[config.mk]
export PLATFORM = asap7
export DESIGN_NAME = maze_controller_p
export DESIGN_NICKNAME = d
export VERILOG_FILES = /design/src/rtl/maze_pkg.sv /design/src/rtl/maze_edge_det.sv /design/src/rtl/maze_controller_p.sv
export SDC_FILE = /design/constraint.sdc
export NUM_CORES = 1
export LEC_CHECK = 0
export ABC_CLOCK_PERIOD_IN_PS = 850
export BUFFER_PORTS_ARGS = -buffer_cell BUFx2_ASAP7_75t_R
export CORE_MARGIN = 2.5
export CORE_UTILIZATION = 63
export CORNER = BC
export DETAILED_ROUTE_END_ITERATION = 10
export GPL_TIMING_DRIVEN = 0
export PLACE_DENSITY = 0.91
export SLEW_MARGIN = 20
export SYNTH_ARGS = -nofsm -noshare
export SYNTH_HDL_FRONTEND = slang
export SYNTH_SLANG_ARGS = --single-unit
[constraint.sdc]
# times in ps, capacitances in fF
create_clock -name clk -period 850 [get_ports clk]
set_input_delay 170 -clock clk [delete_from_list [all_inputs] [get_ports clk]]
set_output_delay 170 -clock clk [all_outputs]
set_load 1 [all_outputs]
[src/rtl/maze_pkg.sv]
// Shared types and helpers for the parametrised maze controller.
package maze_pkg;

    typedef enum logic [2:0] {IDLE, PLAY, FETCH, WAIT, CHECK, END} state_t;
    typedef enum logic [1:0] {DIR_UP, DIR_DOWN, DIR_LEFT, DIR_RIGHT} dir_t;

    // Bit positions of the buttons inside the edge-detector vector
    localparam int EDGE_W      = 5;
    localparam int BTN_CONTROL = 4;
    localparam int BTN_UP      = 3;
    localparam int BTN_DOWN    = 2;
    localparam int BTN_LEFT    = 1;
    localparam int BTN_RIGHT   = 0;

    // A tile is a wall when its RGB444 colour field is black; the low nibble is don't-care.
    function automatic logic is_wall(input logic [15:0] tile);
        return (tile & 16'hFFF0) == 16'h0000;
    endfunction

endpackage

[src/rtl/maze_edge_det.sv]
// Rising-edge detector for debounced level buttons; a held level yields one pulse.
module maze_edge_det #(
    parameter int WIDTH = 5
) (
    input  logic             clk,
    input  logic             rst_n,
    input  logic [WIDTH-1:0] level,
    output logic [WIDTH-1:0] rise
);

    logic [WIDTH-1:0] prev;

    always_ff @(posedge clk or negedge rst_n) begin
        if (!rst_n) begin
            prev <= '0;
        end else begin
            prev <= level;
        end
    end

    assign rise = level & ~prev;

endmodule

[src/rtl/maze_controller_p.sv]
// Maze cursor controller: arm sequence, bounds/wall-checked moves via the maze ROM,
// in-game restart, saturating move/bump counters and an exit detector.
//
// state | meaning
// IDLE  | counting control presses until the game is armed
// PLAY  | waiting for a direction or restart press
// FETCH | one-cycle ROM read strobe for the candidate tile
// WAIT  | remaining ROM latency cycles
// CHECK | ROM data valid; accept or reject the move
// END   | exit reached; everything frozen until a control press
module maze_controller_p
    import maze_pkg::*;
#(
    parameter int MAZE_COLS   = 40,
    parameter int MAZE_ROWS   = 30,
    parameter int COL_W       = 6,
    parameter int ROW_W       = 6,
    parameter int ADDR_W      = 11,
    parameter int ROM_LAT     = 1,
    parameter int START_COL   = 1,
    parameter int START_ROW   = 0,
    parameter int ARM_PRESSES = 3,
    parameter int CNT_W       = 10
) (
    input  logic              clk,
    input  logic              rst,
    input  logic              i_control,
    input  logic              i_up,
    input  logic              i_down,
    input  logic              i_left,
    input  logic              i_right,
    output logic              o_rom_en,
    output logic [ADDR_W-1:0] o_rom_addr,
    input  logic [15:0]       i_rom_data,
    output logic [COL_W-1:0]  o_player_bcol,
    output logic [ROW_W-1:0]  o_player_brow,
    input  logic [COL_W-1:0]  i_exit_bcol,
    input  logic [ROW_W-1:0]  i_exit_brow,
    output logic [CNT_W-1:0]  o_moves,
    output logic [CNT_W-1:0]  o_bumps,
    output logic              o_done,
    output logic [7:0]        o_leds
);

    localparam logic [COL_W-1:0] COL_START = COL_W'(START_COL);
    localparam logic [ROW_W-1:0] ROW_START = ROW_W'(START_ROW);
    localparam logic [COL_W-1:0] COL_LAST  = COL_W'(MAZE_COLS - 1);
    localparam logic [ROW_W-1:0] ROW_LAST  = ROW_W'(MAZE_ROWS - 1);
    localparam logic [2:0]       ARM_LAST  = 3'(ARM_PRESSES - 1);
    localparam logic [1:0]       WAIT_LOAD = 2'((ROM_LAT > 1) ? ROM_LAT - 2 : 0);

    logic [EDGE_W-1:0] rise;
    state_t            state;
    logic [2:0]        arm_cnt;
    logic [1:0]        lat_cnt;
    logic [COL_W-1:0]  pos_col, cand_col, next_col;
    logic [ROW_W-1:0]  pos_row, cand_row, next_row;
    logic [CNT_W-1:0]  moves, bumps, moves_inc, bumps_inc;
    logic [ADDR_W-1:0] next_addr;
    dir_t              dir;
    logic              dir_hit;
    logic              off_map;

    maze_edge_det #(.WIDTH(EDGE_W)) u_edge_det (
        .clk   (clk),
        .rst_n (rst),
        .level ({i_control, i_up, i_down, i_left, i_right}),
        .rise  (rise)
    );

    // Direction priority: up > down > left > right; losers of a tie are dropped.
    always_comb begin
        dir_hit = 1'b1;
        dir     = DIR_UP;
        if (rise[BTN_UP])         dir = DIR_UP;
        else if (rise[BTN_DOWN])  dir = DIR_DOWN;
        else if (rise[BTN_LEFT])  dir = DIR_LEFT;
        else if (rise[BTN_RIGHT]) dir = DIR_RIGHT;
        else                      dir_hit = 1'b0;

        next_col = pos_col;
        next_row = pos_row;
        off_map  = 1'b0;
        case (dir)
            DIR_UP:    if (pos_row == '0)      off_map = 1'b1; else next_row = pos_row - ROW_W'(1);
            DIR_DOWN:  if (pos_row == ROW_LAST) off_map = 1'b1; else next_row = pos_row + ROW_W'(1);
            DIR_LEFT:  if (pos_col == '0)      off_map = 1'b1; else next_col = pos_col - COL_W'(1);
            DIR_RIGHT: if (pos_col == COL_LAST) off_map = 1'b1; else next_col = pos_col + COL_W'(1);
            default:   off_map = 1'b1;
        endcase

        next_addr = ADDR_W'(next_row) * ADDR_W'(MAZE_COLS) + ADDR_W'(next_col);
    end

    assign moves_inc = (moves == '1) ? moves : moves + CNT_W'(1);
    assign bumps_inc = (bumps == '1) ? bumps : bumps + CNT_W'(1);

    always_ff @(posedge clk or negedge rst) begin
        if (!rst) begin
            state      <= IDLE;
            arm_cnt    <= '0;
            lat_cnt    <= '0;
            pos_col    <= COL_START;
            pos_row    <= ROW_START;
            cand_col   <= '0;
            cand_row   <= '0;
            moves      <= '0;
            bumps      <= '0;
            o_rom_en   <= 1'b0;
            o_rom_addr <= '0;
            o_done     <= 1'b0;
        end else begin
            case (state)
                IDLE: begin
                    if (rise[BTN_CONTROL]) begin
                        if (arm_cnt == ARM_LAST) begin
                            arm_cnt <= '0;
                            moves   <= '0;
                            bumps   <= '0;
                            state   <= PLAY;
                        end else begin
                            arm_cnt <= arm_cnt + 3'd1;
                        end
                    end
                end
                PLAY: begin
                    if (rise[BTN_CONTROL]) begin
                        pos_col <= COL_START;
                        pos_row <= ROW_START;
                        moves   <= '0;
                        bumps   <= '0;
                    end else if (dir_hit) begin
                        if (off_map) begin
                            bumps <= bumps_inc;
                        end else begin
                            cand_col   <= next_col;
                            cand_row   <= next_row;
                            o_rom_en   <= 1'b1;
                            o_rom_addr <= next_addr;
                            state      <= FETCH;
                        end
                    end
                end
                FETCH: begin
                    o_rom_en   <= 1'b0;
                    o_rom_addr <= '0;
                    lat_cnt    <= WAIT_LOAD;
                    if (ROM_LAT > 1) state <= WAIT;
                    else             state <= CHECK;
                end
                WAIT: begin
                    if (lat_cnt == 2'd0) state <= CHECK;
                    else                 lat_cnt <= lat_cnt - 2'd1;
                end
                CHECK: begin
                    if (is_wall(i_rom_data)) begin
                        bumps <= bumps_inc;
                        state <= PLAY;
                    end else begin
                        pos_col <= cand_col;
                        pos_row <= cand_row;
                        moves   <= moves_inc;
                        if (cand_col == i_exit_bcol && cand_row == i_exit_brow) begin
                            o_done <= 1'b1;
                            state  <= END;
                        end else begin
                            state <= PLAY;
                        end
                    end
                end
                END: begin
                    if (rise[BTN_CONTROL]) begin
                        pos_col <= COL_START;
                        pos_row <= ROW_START;
                        arm_cnt <= '0;
                        o_done  <= 1'b0;
                        state   <= IDLE;
                    end
                end
                default: state <= IDLE;
            endcase
        end
    end

    // Status display: arm progress as a thermometer, move count in play, all-on at the exit.
    always_ff @(posedge clk or negedge rst) begin
        if (!rst) begin
            o_leds <= 8'h00;
        end else begin
            case (state)
                IDLE:    o_leds <= 8'((9'd1 << arm_cnt) - 9'd1);
                END:     o_leds <= 8'hFF;
                default: o_leds <= 8'(moves);
            endcase
        end
    end

    assign o_player_bcol = pos_col;
    assign o_player_brow = pos_row;
    assign o_moves       = moves;
    assign o_bumps       = bumps;

endmodule

[asap7_excerpts/config.mk]
# From asap7/config.mk (excerpt)
# A value set with ?= is a default, which the design's own settings replace.
export DONT_USE_CELLS          = *x1p*_ASAP7* *xp*_ASAP7*
export DONT_USE_CELLS          += SDF* ICG*
export MIN_ROUTING_LAYER       ?= M2
export MIN_CLK_ROUTING_LAYER   ?= M4
export MAX_ROUTING_LAYER       ?= M7
[asap7_excerpts/tech.lef]
# From asap7/lef/asap7_tech_1x_201209.lef (excerpt)
LAYER M2
  TYPE ROUTING ;
  DIRECTION HORIZONTAL ;
  WIDTH 0.018 ;
  PITCH 0.045 0.036 ;
END M2
LAYER M3
  TYPE ROUTING ;
  DIRECTION VERTICAL ;
  PITCH 0.036 ;
  WIDTH 0.018 ;
END M3
LAYER M4
  TYPE ROUTING ;
  DIRECTION HORIZONTAL ;
  PITCH 0.048 ;
  WIDTH 0.024 ;
END M4
LAYER M5
  TYPE ROUTING ;
  DIRECTION VERTICAL ;
  PITCH 0.048 ;
  WIDTH 0.024 ;
END M5
LAYER M6
  TYPE ROUTING ;
  DIRECTION HORIZONTAL ;
  PITCH 0.064 ;
  WIDTH 0.032 ;
END M6
LAYER M7
  TYPE ROUTING ;
  DIRECTION VERTICAL ;
  PITCH 0.064 ;
  WIDTH 0.032 ;
  TYPE ROUTING ;
  DIRECTION VERTICAL ;
END M7
# From asap7/lef/asap7sc7p5t_28_R_1x_220121a.lef (excerpt)
SITE asap7sc7p5t
  CLASS CORE ;
  SIZE 0.054 BY 0.270 ;
END asap7sc7p5t
[asap7_excerpts/setRC.tcl]
# From asap7/setRC.tcl (excerpt)
# Resistance in kohm and capacitance in fF, per um of wire. Final timing uses extracted values instead.
set_layer_rc -layer M2 -resistance 4.62311E-02 -capacitance 1.84542E-01
set_layer_rc -layer M3 -resistance 3.63251E-02 -capacitance 1.53955E-01
set_layer_rc -layer M4 -resistance 2.03083E-02 -capacitance 1.89434E-01
set_layer_rc -layer M5 -resistance 1.93005E-02 -capacitance 1.71593E-01
set_layer_rc -layer M6 -resistance 1.18619E-02 -capacitance 1.76146E-01
set_layer_rc -layer M7 -resistance 1.25311E-02 -capacitance 1.47030E-01
set_wire_rc -signal -resistance 3.23151E-02 -capacitance 1.73323E-01
set_wire_rc -clock -resistance 5.13971E-02 -capacitance 1.44549E-01
[asap7_excerpts/cells.lib]
/* Excerpt of the cell library that the flow read, with its values unchanged. It holds, for a
   selection of cell families, the type with the most instances after synthesis (run 1). Some cells
   of the worst setup path after synthesis (run 1) are included. Delay tables are given for some
   arcs of that path. Where several tables fit an arc's edges, the slowest sets its delay; tables
   that set no delay on this path are left out. All files have the units and conditions of the
   first. Other cells, attributes and tables are omitted. */
/* asap7/lib/NLDM/asap7sc7p5t_AO_RVT_FF_nldm_211120.lib.gz */
library (asap7sc7p5t_AO_RVT_FF_nldm_211120) {
  delay_model : table_lookup;
  capacitive_load_unit (1,ff);
  leakage_power_unit : "1pW";
  time_unit : "1ps";
  voltage_unit : "1V";
  nom_temperature : 0;
  nom_voltage : 0.77;
  operating_conditions (PVT_0P77V_0C) {
    process : 1;
    temperature : 0;
    voltage : 0.77;
  }
  cell (AO21x1_ASAP7_75t_R) {
    area : 0.08748;
    leakage_power () {
      value : 82.0151;
    }
    pin (Y) {
      direction : output;
      function : "(A1 * A2) + (B)";
    }
    pin (A1) {
      direction : input;
      capacitance : 0.620008;
    }
    pin (A2) {
      direction : input;
      capacitance : 0.634173;
    }
    pin (B) {
      direction : input;
      capacitance : 0.634463;
    }
  }
}
/* asap7/lib/NLDM/asap7sc7p5t_INVBUF_RVT_FF_nldm_220122.lib.gz */
library (asap7sc7p5t_INVBUF_RVT_FF_nldm_211120) {
  cell (INVx1_ASAP7_75t_R) {
    area : 0.04374;
    leakage_power () {
      value : 32.6162;
    }
    pin (Y) {
      direction : output;
      function : "!A";
    }
    pin (A) {
      direction : input;
      capacitance : 0.683716;
    }
  }
}
/* asap7/lib/NLDM/asap7sc7p5t_SIMPLE_RVT_FF_nldm_211120.lib.gz */
library (asap7sc7p5t_SIMPLE_RVT_FF_nldm_250407) {
  lu_table_template (delay_template_7x7) {
    variable_1 : input_net_transition;
    variable_2 : total_output_net_capacitance;
  }
  cell (FAx1_ASAP7_75t_R) {
    area : 0.20412;
    pin (CON) {
      direction : output;
      function : "(!A * !B) + (!A * !CI) + (!B * !CI)";
      timing () {
        related_pin : "CI";
        timing_sense : negative_unate;
        timing_type : combinational;
        when : "(!A * B)";
        cell_rise (delay_template_7x7) {
          index_1 ("5, 10, 20, 40, 80, 160, 320");
          index_2 ("0.72, 1.44, 2.88, 5.76, 11.52, 23.04, 46.08");
          values ( \
            "13.4748, 17.357, 24.9282, 39.8634, 69.5852, 128.93, 247.564", \
            "14.9002, 18.8075, 26.4331, 41.4159, 71.1427, 130.533, 249.192", \
            "17.9819, 21.8717, 29.5052, 44.5427, 74.3594, 133.754, 252.422", \
            "23.0376, 27.7676, 35.8551, 50.8996, 80.7694, 140.195, 258.893", \
            "29.8491, 36.0523, 46.5197, 63.7903, 93.7402, 153.196, 271.911", \
            "39.5308, 47.439, 60.9668, 83.2717, 119.301, 179.353, 298.026", \
            "53.6574, 63.7387, 81.1901, 110.409, 157.159, 230.078, 350.627" \
          );
        }
      }
    }
    pin (SN) {
      direction : output;
      function : "(A * B * !CI) + (A * !B * CI) + (!A * B * CI) + (!A * !B * !CI)";
    }
    pin (A) {
      direction : input;
      capacitance : 2.04328;
    }
    pin (B) {
      direction : input;
      capacitance : 2.24198;
    }
    pin (CI) {
      direction : input;
      capacitance : 1.65129;
    }
  }
  cell (NAND2x1_ASAP7_75t_R) {
    area : 0.08748;
    pin (Y) {
      direction : output;
      function : "(!A) + (!B)";
      timing () {
        related_pin : "A";
        timing_sense : negative_unate;
        timing_type : combinational;
        cell_fall (delay_template_7x7) {
          index_1 ("5, 10, 20, 40, 80, 160, 320");
          index_2 ("0.72, 1.44, 2.88, 5.76, 11.52, 23.04, 46.08");
          values ( \
            "5.66927, 7.16922, 10.1039, 15.9125, 27.5107, 50.6501, 96.9405", \
            "6.52672, 8.19198, 11.166, 17.006, 28.6087, 51.7564, 98.1068", \
            "7.63134, 9.55224, 12.9468, 19.0134, 30.6546, 53.8143, 100.117", \
            "8.94421, 11.3913, 15.4823, 22.4075, 34.6387, 57.8623, 104.193", \
            "9.953, 13.2663, 18.6856, 27.2252, 41.2865, 65.868, 112.31", \
            "9.6086, 14.2916, 21.6946, 33.1222, 50.7565, 79.1378, 128.274", \
            "6.20106, 12.6839, 22.9249, 38.5928, 61.92, 97.5273, 154.559" \
          );
        }
      }
    }
    pin (A) {
      direction : input;
      capacitance : 1.07898;
    }
    pin (B) {
      direction : input;
      capacitance : 1.08055;
    }
  }
}
/* asap7/lib/NLDM/asap7sc7p5t_SEQ_RVT_FF_nldm_220123.lib */
library (asap7sc7p5t_SEQ_RVT_FF_nldm_220123) {
  cell (DFFASRHQNx1_ASAP7_75t_R) {
    area : 0.37908;
    leakage_power () {
      value : 190.671;
    }
    pin (QN) {
      direction : output;
      function : "IQN";
    }
    pin (CLK) {
      direction : input;
      capacitance : 0.503152;
    }
    pin (D) {
      direction : input;
      capacitance : 0.623429;
    }
    pin (RESETN) {
      direction : input;
      capacitance : 0.802909;
    }
    pin (SETN) {
      direction : input;
      capacitance : 1.16446;
    }
    ff (IQN,IQNN) {
      clear : "!SETN";
      clocked_on : "CLK";
      next_state : "!D";
      preset : "!RESETN";
    }
  }
}
# The excerpt's cells in the synthesized netlist (run 1)
[synth_cell_usage] cell_type="DFFASRHQNx1" count=78 total_area_um2=29.568
[synth_cell_usage] cell_type="INVx1" count=73 total_area_um2=3.193
[synth_cell_usage] cell_type="AO21x1" count=42 total_area_um2=3.674
[synth_cell_usage] cell_type="NAND2x1" count=40 total_area_um2=3.499
[synth_cell_usage] cell_type="FAx1" count=3 total_area_um2=0.612
[synth_cell_usage] cell_type="types not in the excerpt (40)" count=317 total_area_um2=35.298
[synth_cell_usage] cell_type="all cells" count=553 total_area_um2=75.845

# Worst setup path after synthesis (run 1), arc by arc
# Ideal clock, no wire load.
[synth_path_start] path_type="input -> register" port_arrival_ps=170.0
[synth_path_arcs] cell_type="AO22x1" arc="A2 to Y" edges="fall to fall" input_transition_ps=0.0 fanout=3 load_cap_fF=2.29 arc_delay_ps=21.2 out_arrival_ps=191.2
[synth_path_arcs] cell_type="AND2x2" arc="B to Y" edges="fall to fall" input_transition_ps=15.9 fanout=9 load_cap_fF=6.95 arc_delay_ps=25.0 out_arrival_ps=216.2
[synth_path_arcs] cell_type="OR4x1" arc="C to Y" edges="fall to fall" input_transition_ps=20.8 fanout=2 load_cap_fF=1.60 arc_delay_ps=31.2 out_arrival_ps=247.4
[synth_path_arcs] cell_type="NAND2x1" arc="A to Y" edges="fall to rise" input_transition_ps=14.5 fanout=5 load_cap_fF=5.08 arc_delay_ps=22.7 out_arrival_ps=270.1
[synth_path_arcs] cell_type="XNOR2x2" arc="A to Y" edges="rise to rise" input_transition_ps=35.8 fanout=2 load_cap_fF=2.78 arc_delay_ps=28.3 out_arrival_ps=298.4
[synth_path_arcs] cell_type="NAND2x1" arc="A to Y" edges="rise to fall" input_transition_ps=13.2 fanout=1 load_cap_fF=1.65 arc_delay_ps=9.1 out_arrival_ps=307.5
[synth_path_arcs] cell_type="FAx1" arc="CI to CON" edges="fall to rise" input_transition_ps=14.1 fanout=2 load_cap_fF=1.34 arc_delay_ps=19.5 out_arrival_ps=327.1
[synth_path_arcs] cell_type="INVx1" arc="A to Y" edges="rise to fall" input_transition_ps=31.7 fanout=2 load_cap_fF=2.89 arc_delay_ps=16.9 out_arrival_ps=344.0
[synth_path_arcs] cell_type="FAx1" arc="CI to CON" edges="fall to rise" input_transition_ps=21.1 fanout=1 load_cap_fF=1.08 arc_delay_ps=20.2 out_arrival_ps=364.2
[synth_path_arcs] cell_type="XNOR2x2" arc="A to Y" edges="rise to fall" input_transition_ps=30.6 fanout=1 load_cap_fF=0.92 arc_delay_ps=29.0 out_arrival_ps=393.2
[synth_path_arcs] cell_type="XNOR2x2" arc="B to Y" edges="fall to rise" input_transition_ps=8.0 fanout=2 load_cap_fF=1.24 arc_delay_ps=20.8 out_arrival_ps=414.1
[synth_path_arcs] cell_type="AND3x1" arc="B to Y" edges="rise to rise" input_transition_ps=8.4 fanout=2 load_cap_fF=1.69 arc_delay_ps=20.8 out_arrival_ps=434.9
[synth_path_arcs] cell_type="AND3x1" arc="B to Y" edges="rise to rise" input_transition_ps=15.6 fanout=1 load_cap_fF=0.53 arc_delay_ps=18.1 out_arrival_ps=452.9
[synth_path_arcs] cell_type="AO221x1" arc="C to Y" edges="rise to rise" input_transition_ps=8.3 fanout=1 load_cap_fF=0.62 arc_delay_ps=14.3 out_arrival_ps=467.2
[synth_capture] arrival_ps=467.2 required_ps=835.0 setup_slack_ps=367.9

==> flow_summary.toml, run 1 <==
[layout]
drive_gt1_share_pct = 34.2
layout_common_cells = "BUFx2 (107), DFFASRHQNx1 (78), TIEHIx1 (78)"
syn_to_final_growth_pct = 18.6
nNetsFinal = 764
nFillCells = 553
n_antenna_cell = 0
final-seq-area_um2 = 29.6
final_common_cell = "BUFx2"
multi_input_comb_area_um2 = 40.7

[clocking]
clock_sinks = 78
clk_pin_slew_ps = 18
clk_latency_ps = 48
h-tree-depth = 3
cts_tree = "done"
root_buffer = "BUFx4"
cts_buffers = 9
cts_resized = 0
postCtsHoldBufs = 0
clockBufferDepth = 2
cts_setup_buffers = 0

[yosys]
netlist_area_um2 = 75.8
synth_cells = 553
synth_area_leaders = "DFFASRHQNx1 (39%), XNOR2x2 (5.5%), AO21x1 (4.8%), NAND2x1 (4.6%), INVx1 (4.2%)"
synthDominantCellAreaShare_pct = 39.0
ys_ff_latch = 78
synth_area_per_cell_um2 = 0.137
synth_area_leader_cell = "DFFASRHQNx1"
ys.flop_type = "DFFASRHQNx1"
synthArstFlopShare_pct = 100
synth_cell_types = 45
ys_seq_area_share_pct = 39.0
yosys_warnings = 1

[placed_design]
pre_cts_ws_ps = 325
portBuffers = 83
globalplace.congestion = 0.540
dp_hpwl_mm = 1.36

[floorplan]
die_area_um2 = 255
core-area_um2 = 115
boundaryPins = 88
initial_utilization_pct = 66.0
rows = 39
die_h_um = 16.0
die_x_um = 16.0

[timing]
finalCriticalPeriod_ps = 479
tns_ps = 0
finalCritPeriodShare_pct = 56.4
setup_viol = 0
maxSlewHeadroom_pct = 77.2
max_freq_mhz = 2090
maxSlewViolCount = 0
fin_skew_ps = 3.82
worst-slew-pin-transition_ps = 72.9
hold_violations = 0
grt_setup_unrepaired = "no"
setup_ws_ps = 371

[global_route]
grt_first_pass_wirelength_mm = 2.70
grt_max_degree = 79
grt_usage_pct = 7.90
overflow = 0
first_global_vias = 5466

[setup_path]
crit_path_start_kind = "primary input"
arrival_ps = 512
critPathCaptureType = "flip-flop"
required_ps = 883
crit_type = "in2reg"
path_max_fanout = 9

[power]
power_leakage_nw = 46.4
p_sw_w = 0.000402
power.share.clock_pct = 10.1
powerDensity_nw_per_um2 = 10400
p_int_w = 0.000529
irDropWorstVdd_uv = 4810
p_comb_share_pct = 65.1
sw_frac_of_total_pct = 43.2
seq_power_share_pct = 24.9

[drt]
first_pass_iters = 3
final_antenna_net_count = 0
via_count = 5746
wl_per_cell_um = 2.10
drc = 0
dr.first_iter.drc_count = 189
wirelength_mm = 1.70
routed_via_density = 7.10

[worst_hold_path]
hold_path_class = "reg2reg"

[run]
maxCapViolations = 0

[outcome]
outcome = "finished, final reports clean"
per-layer routing:
| layer | vias to the layer above | wire length (µm) | track usage, % |
|---|---|---|---|
| M7 | - | 0 | 0 |
| M6 | 0 | 0 | 0 |
| M5 | 0 | 78 | 2.67 |
| M4 | 68 | 208 | 2.82 |
| M3 | 408 | 909 | 17.4 |
| M2 | 3111 | 501 | 15.3 |
| M1 | 2159 | - | - |
through the flow:
| step | area, µm² | total power [W] | util, % | instances | hold WS (ps) |
|---|---|---|---|---|---|
| after global placement | 87.5 | 0.000826 | 76.2 | 791 | 39.5 |
| after global routing | 89.9 | 0.000966 | 78.3 | 809 | 42.5 |
| after floorplan | 79.2 | 0.000741 | - | 630 | 37.7 |
| final | 89.9 | 0.000931 | 78.3 | 809 | 40.2 |
| after CTS | 89.3 | 0.000930 | 77.7 | 807 | 40.3 |
| after detailed placement | 87.5 | 0.000838 | 76.2 | 791 | 39.3 |
power groups by stage:
stage	Combinational (W)	Clock, W	Sequential [W]
floorplan	0.000511	0	0.000229
global route	0.000633	0.0000984	0.000235
detailed placement	0.000603	0	0.000236
CTS	0.000604	0.0000943	0.000232
global placement	0.000592	0	0.000234
finish	0.000606	0.0000936	0.000232
cells by family after synthesis:
| kind of cell | count (synthesis) | synth area share (%) |
|---|---|---|
| compound gates | 156 | 24.1 |
| xor+xnor | 31 | 6.63 |
| other cells | 1 | 0.0577 |
| flops | 78 | 39.0 |
| fa+ha+maj | 4 | 0.980 |
| buf+inv | 102 | 7.29 |
| simple gates | 181 | 22.0 |
state kept, by name (all words and copies together) (netlist names), 2 cells and up:
name,cells
o_rom_addr,11
o_bumps,10
o_moves,10
o_leds,8
cand_col,6
cand_row,6
o_player_bcol,6
o_player_brow,6
u_edge_det.prev,5
arm_cnt,3
state,3
lat_cnt,2
Yosys cell counts, types with 2 or more instances:
master and instances:
OR2x2 16, BUFx2 23, FAx1 3, AOI221x1 3, AOI22x1 3, OAI22x1 10
OR4x1 17, NOR2x1 18, AND4x1 4, NOR3x1 3, AO22x1 4, BUFx6f 2
OA211x2 15, DFFASRHQNx1 78, XNOR2x2 26, AO31x2 3, AO21x1 42, OR3x1 22
AO32x1 5, BUFx3 3, XOR2x1 3, OAI21x1 18, NAND3x1 2, AO221x1 5
INVx1 73, AOI211x1 4, OA21x2 26, AND3x1 31, NAND2x1 40, AO33x2 2
AND2x2 23, AOI21x1 12, AND5x1 2
final cells by class:
class                   count  area share (%)
clock buffers              12            1.56
flip-flops and latches     78            32.9
repair buffers             85            7.44
inverters                  73            3.55
well taps                  78            2.53
multi-input cells         372            45.3
clock inverters             4           0.389
tie cells                  78            3.79
plain buffers              29            2.59
critical path, stage by stage:
cell	delay (ps)
BUFx2	16
AOI22x1	21
AND2x2	34
OR4x1	34
NAND2x1	25
XNOR2x2	34
NAND2x1	13
FAx1	18
INVx1	18
FAx1	60
AND3x1	31
AND3x1	19
AO221x1	15
worst paths after layout:
check                                 start  depth (start not counted)               end  slack, ps
setup / recovery                     i_down                         13    o_rom_addr[10]        371
hold / removal                   lat_cnt[1]                          1        lat_cnt[1]         40
setup reg to reg           o_player_brow[0]                         13    o_rom_addr[10]        449
hold reg to reg                  lat_cnt[1]                          1        lat_cnt[1]         40
max in group asynchronous               rst                          2  o_player_bcol[0]        664
min in group asynchronous               rst                          1         o_leds[4]        126
No activity file was read; power rests on OpenSTA's default activity.
==> run 2: changes to the inputs <==
Settings changed: ABC_CLOCK_PERIOD_IN_PS 850 to 479, CORE_UTILIZATION 63 to 58, PLACE_DENSITY 0.91 to 0.85.
Clock period 850 ps to 479 ps, I/O delays scaled along.
==> run 2 against run 1 <==
Clock skew shrank 1.0 ps. Routed wire length shrank 1.2%. Design area up 0.19%. Sequential power increased by 77%. Global-route usage down 0.40 points. Largest power group unchanged. Highest routed layer unchanged.
==> flow_summary.toml, run 2 (synthesized netlist as in run 1, its figures left out) <==
[outcome]
outcome = "finished, final reports clean"

[placed_design]
globalplace.congestion = 0.543
portBuffers = 83
dp_cells = 795
dp_hpwl_mm = 1.32

[clocking]
postCtsHoldBufs = 0
clk_pin_slew_ps = 18
cts_resized = 0
cts_setup_buffers = 0
clk_latency_ps = 48
root_buffer = "BUFx4"
clock_sinks = 78
cts_buffers = 9
cts_tree = "done"
clockBufferDepth = 2
h-tree-depth = 3

[setup_path]
r2r-start = "o_player_brow[0]"
slowest_delay_ps = 33
cp_cell_sequence = "BUFx2 > AOI22x1 > AND2x2 > OR4x1 > NAND2x1 > XNOR2x2 > NAND2x1 > FAx1 > INVx1 > FAx1 > XNOR2x2 > XNOR2x2 > AND3x1 > AND3x1 > AO221x1"
cp_slowest_cell = "AND2x2"
crit_buf_inv = 2
worstSetupStartpoint = "i_up"
critPathTopFamily = "simple AND/OR/NAND/NOR gates"
required_ps = 513
crit_path_start_kind = "primary input"
crit_path_end = "o_rom_addr[10]"
path_max_fanout = 9
arrival_ps = 434
crit_cells = 15
crit_type = "in2reg"
worstReg2RegEnd = "o_rom_addr[10]"
r2r_slack_ps = 80
critPathMostFrequentCell = "XNOR2x2"
r2r_cells = 15
critPathCaptureType = "flip-flop"

[drt]
drc = 0
wl_per_cell_um = 2.06
m2_length_um = 532
wl_m3_um = 867
dr.first_iter.drc_count = 154
wirelength_mm = 1.68
via_count = 5782
dr_wl_m4_um = 197
first_pass_iters = 4
routed_via_density = 7.11
final_antenna_net_count = 0

[global_route]
grt_first_pass_wirelength_mm = 2.63
grt_max_degree = 79
grt_usage_pct = 7.50
overflow = 0
first_global_vias = 5231

[worst_hold_path]
hold_path_class = "reg2reg"

[layout]
final_common_cell = "BUFx2"
n_antenna_cell = 0
largest_reg_flops = 11
nFillCells = 660
stdcell_count = 813
layout_common_cells = "BUFx2 (108), DFFASRHQNx1 (78), TIEHIx1 (78)"
drive_gt1_share_pct = 34.2
top_register = "o_rom_addr"
nNetsFinal = 764
syn_to_final_growth_pct = 18.8

[power]
p_comb_share_pct = 64.8
power.total_w = 0.00165
powerDensity_nw_per_um2 = 18300
power.share.clock_pct = 10.3
p_sw_w = 0.000704
irDropWorstVdd_uv = 6780
power_leakage_nw = 46.5
sw_frac_of_total_pct = 42.6
seq_power_share_pct = 24.9
p_int_w = 0.000947

[floorplan]
die_x_um = 16.4
initial_utilization_pct = 60.1
die_area_um2 = 270
rows = 41
core-area_um2 = 126
die_h_um = 16.4
boundaryPins = 88

[timing]
hold_violations = 0
maxSlewHeadroom_pct = 76.0
finalCriticalPeriod_ps = 400
setup_viol = 0
grt_setup_unrepaired = "no"
fin_skew_ps = 2.82
worst-slew-pin-transition_ps = 76.7
max_freq_mhz = 2500
maxSlewViolCount = 0
tns_ps = 0
finalCritPeriodShare_pct = 83.5

[run]
maxCapViolations = 0
-- run 2: worst register-to-register path, stage by stage, from the launching register on --
cell and delay [ps]:
DFFASRHQNx1 50, BUFx3 24, AND3x1 25, XNOR2x2 26
OR4x1 30, NAND2x1 26, XNOR2x2 30, NAND2x1 10
FAx1 21, INVx1 18, FAx1 22, XNOR2x2 30
XNOR2x2 21, AND3x1 22, AND3x1 19, AO221x1 15
-- run 2: per-layer routing --
metal / vias to the layer above / share of wire (%) / track usage [%]
M7: - / 0 / 0
M6: 0 / 0 / 0
M5: 0 / 4.8 / 2.78
M4: 70 / 12 / 2.68
M3: 406 / 52 / 15.8
M2: 3147 / 32 / 15.3
M1: 2159 / - / -
-- run 2: layout make-up --
cell class	instances	area [µm²]	area share [%]
plain buffers	29	2.33	2.59
multi-input cells	372	40.7	45.2
tie cells	78	3.41	3.79
clock buffers	14	1.65	1.83
flip-flops and latches	78	29.6	32.8
repair buffers	85	6.69	7.43
clock inverters	2	0.160	0.178
well taps	82	2.39	2.65
inverters	73	3.19	3.54
-- run 2: metrics by stage --
| stage | worst slack [ps] | util [%] | cell area, µm² | hold WS, ps |
|---|---|---|---|---|
| finish | 78.9 | 71.4 | 90.1 | 39.9 |
| global route | 68.3 | 71.4 | 90.1 | 41.9 |
| CTS | 80.4 | 70.9 | 89.5 | 40.1 |
| detailed placement | 30.2 | 69.5 | 87.7 | 39.8 |
| global placement | 36.5 | 69.5 | 87.7 | 39.5 |
| floorplan | 71.1 | - | 79.2 | 37.7 |
-- run 2: power groups by stage --
stage / Clock [W] / Combinational [W] / Sequential (W)
after detailed placement: 0 / 0.00107 / 0.000417
final: 0.000170 / 0.00107 / 0.000411
after global routing: 0.000178 / 0.00112 / 0.000416
after CTS: 0.000171 / 0.00107 / 0.000411
after floorplan: 0 / 0.000908 / 0.000407
after global placement: 0 / 0.00105 / 0.000415
-- run 2: how the worst min path moves through the flow --
| stage | startpoint | end | slack, ps | depth (start not counted) |
|---|---|---|---|---|
| after CTS | lat_cnt[1] | lat_cnt[1] | 40 | 1 |
| final | lat_cnt[1] | lat_cnt[1] | 40 | 1 |
| after floorplan | lat_cnt[1] | lat_cnt[1] | 38 | 1 |
| after detailed placement | lat_cnt[1] | lat_cnt[1] | 40 | 1 |
| after global routing | lat_cnt[1] | lat_cnt[1] | 42 | 1 |
| after global placement | lat_cnt[1] | lat_cnt[1] | 39 | 1 |
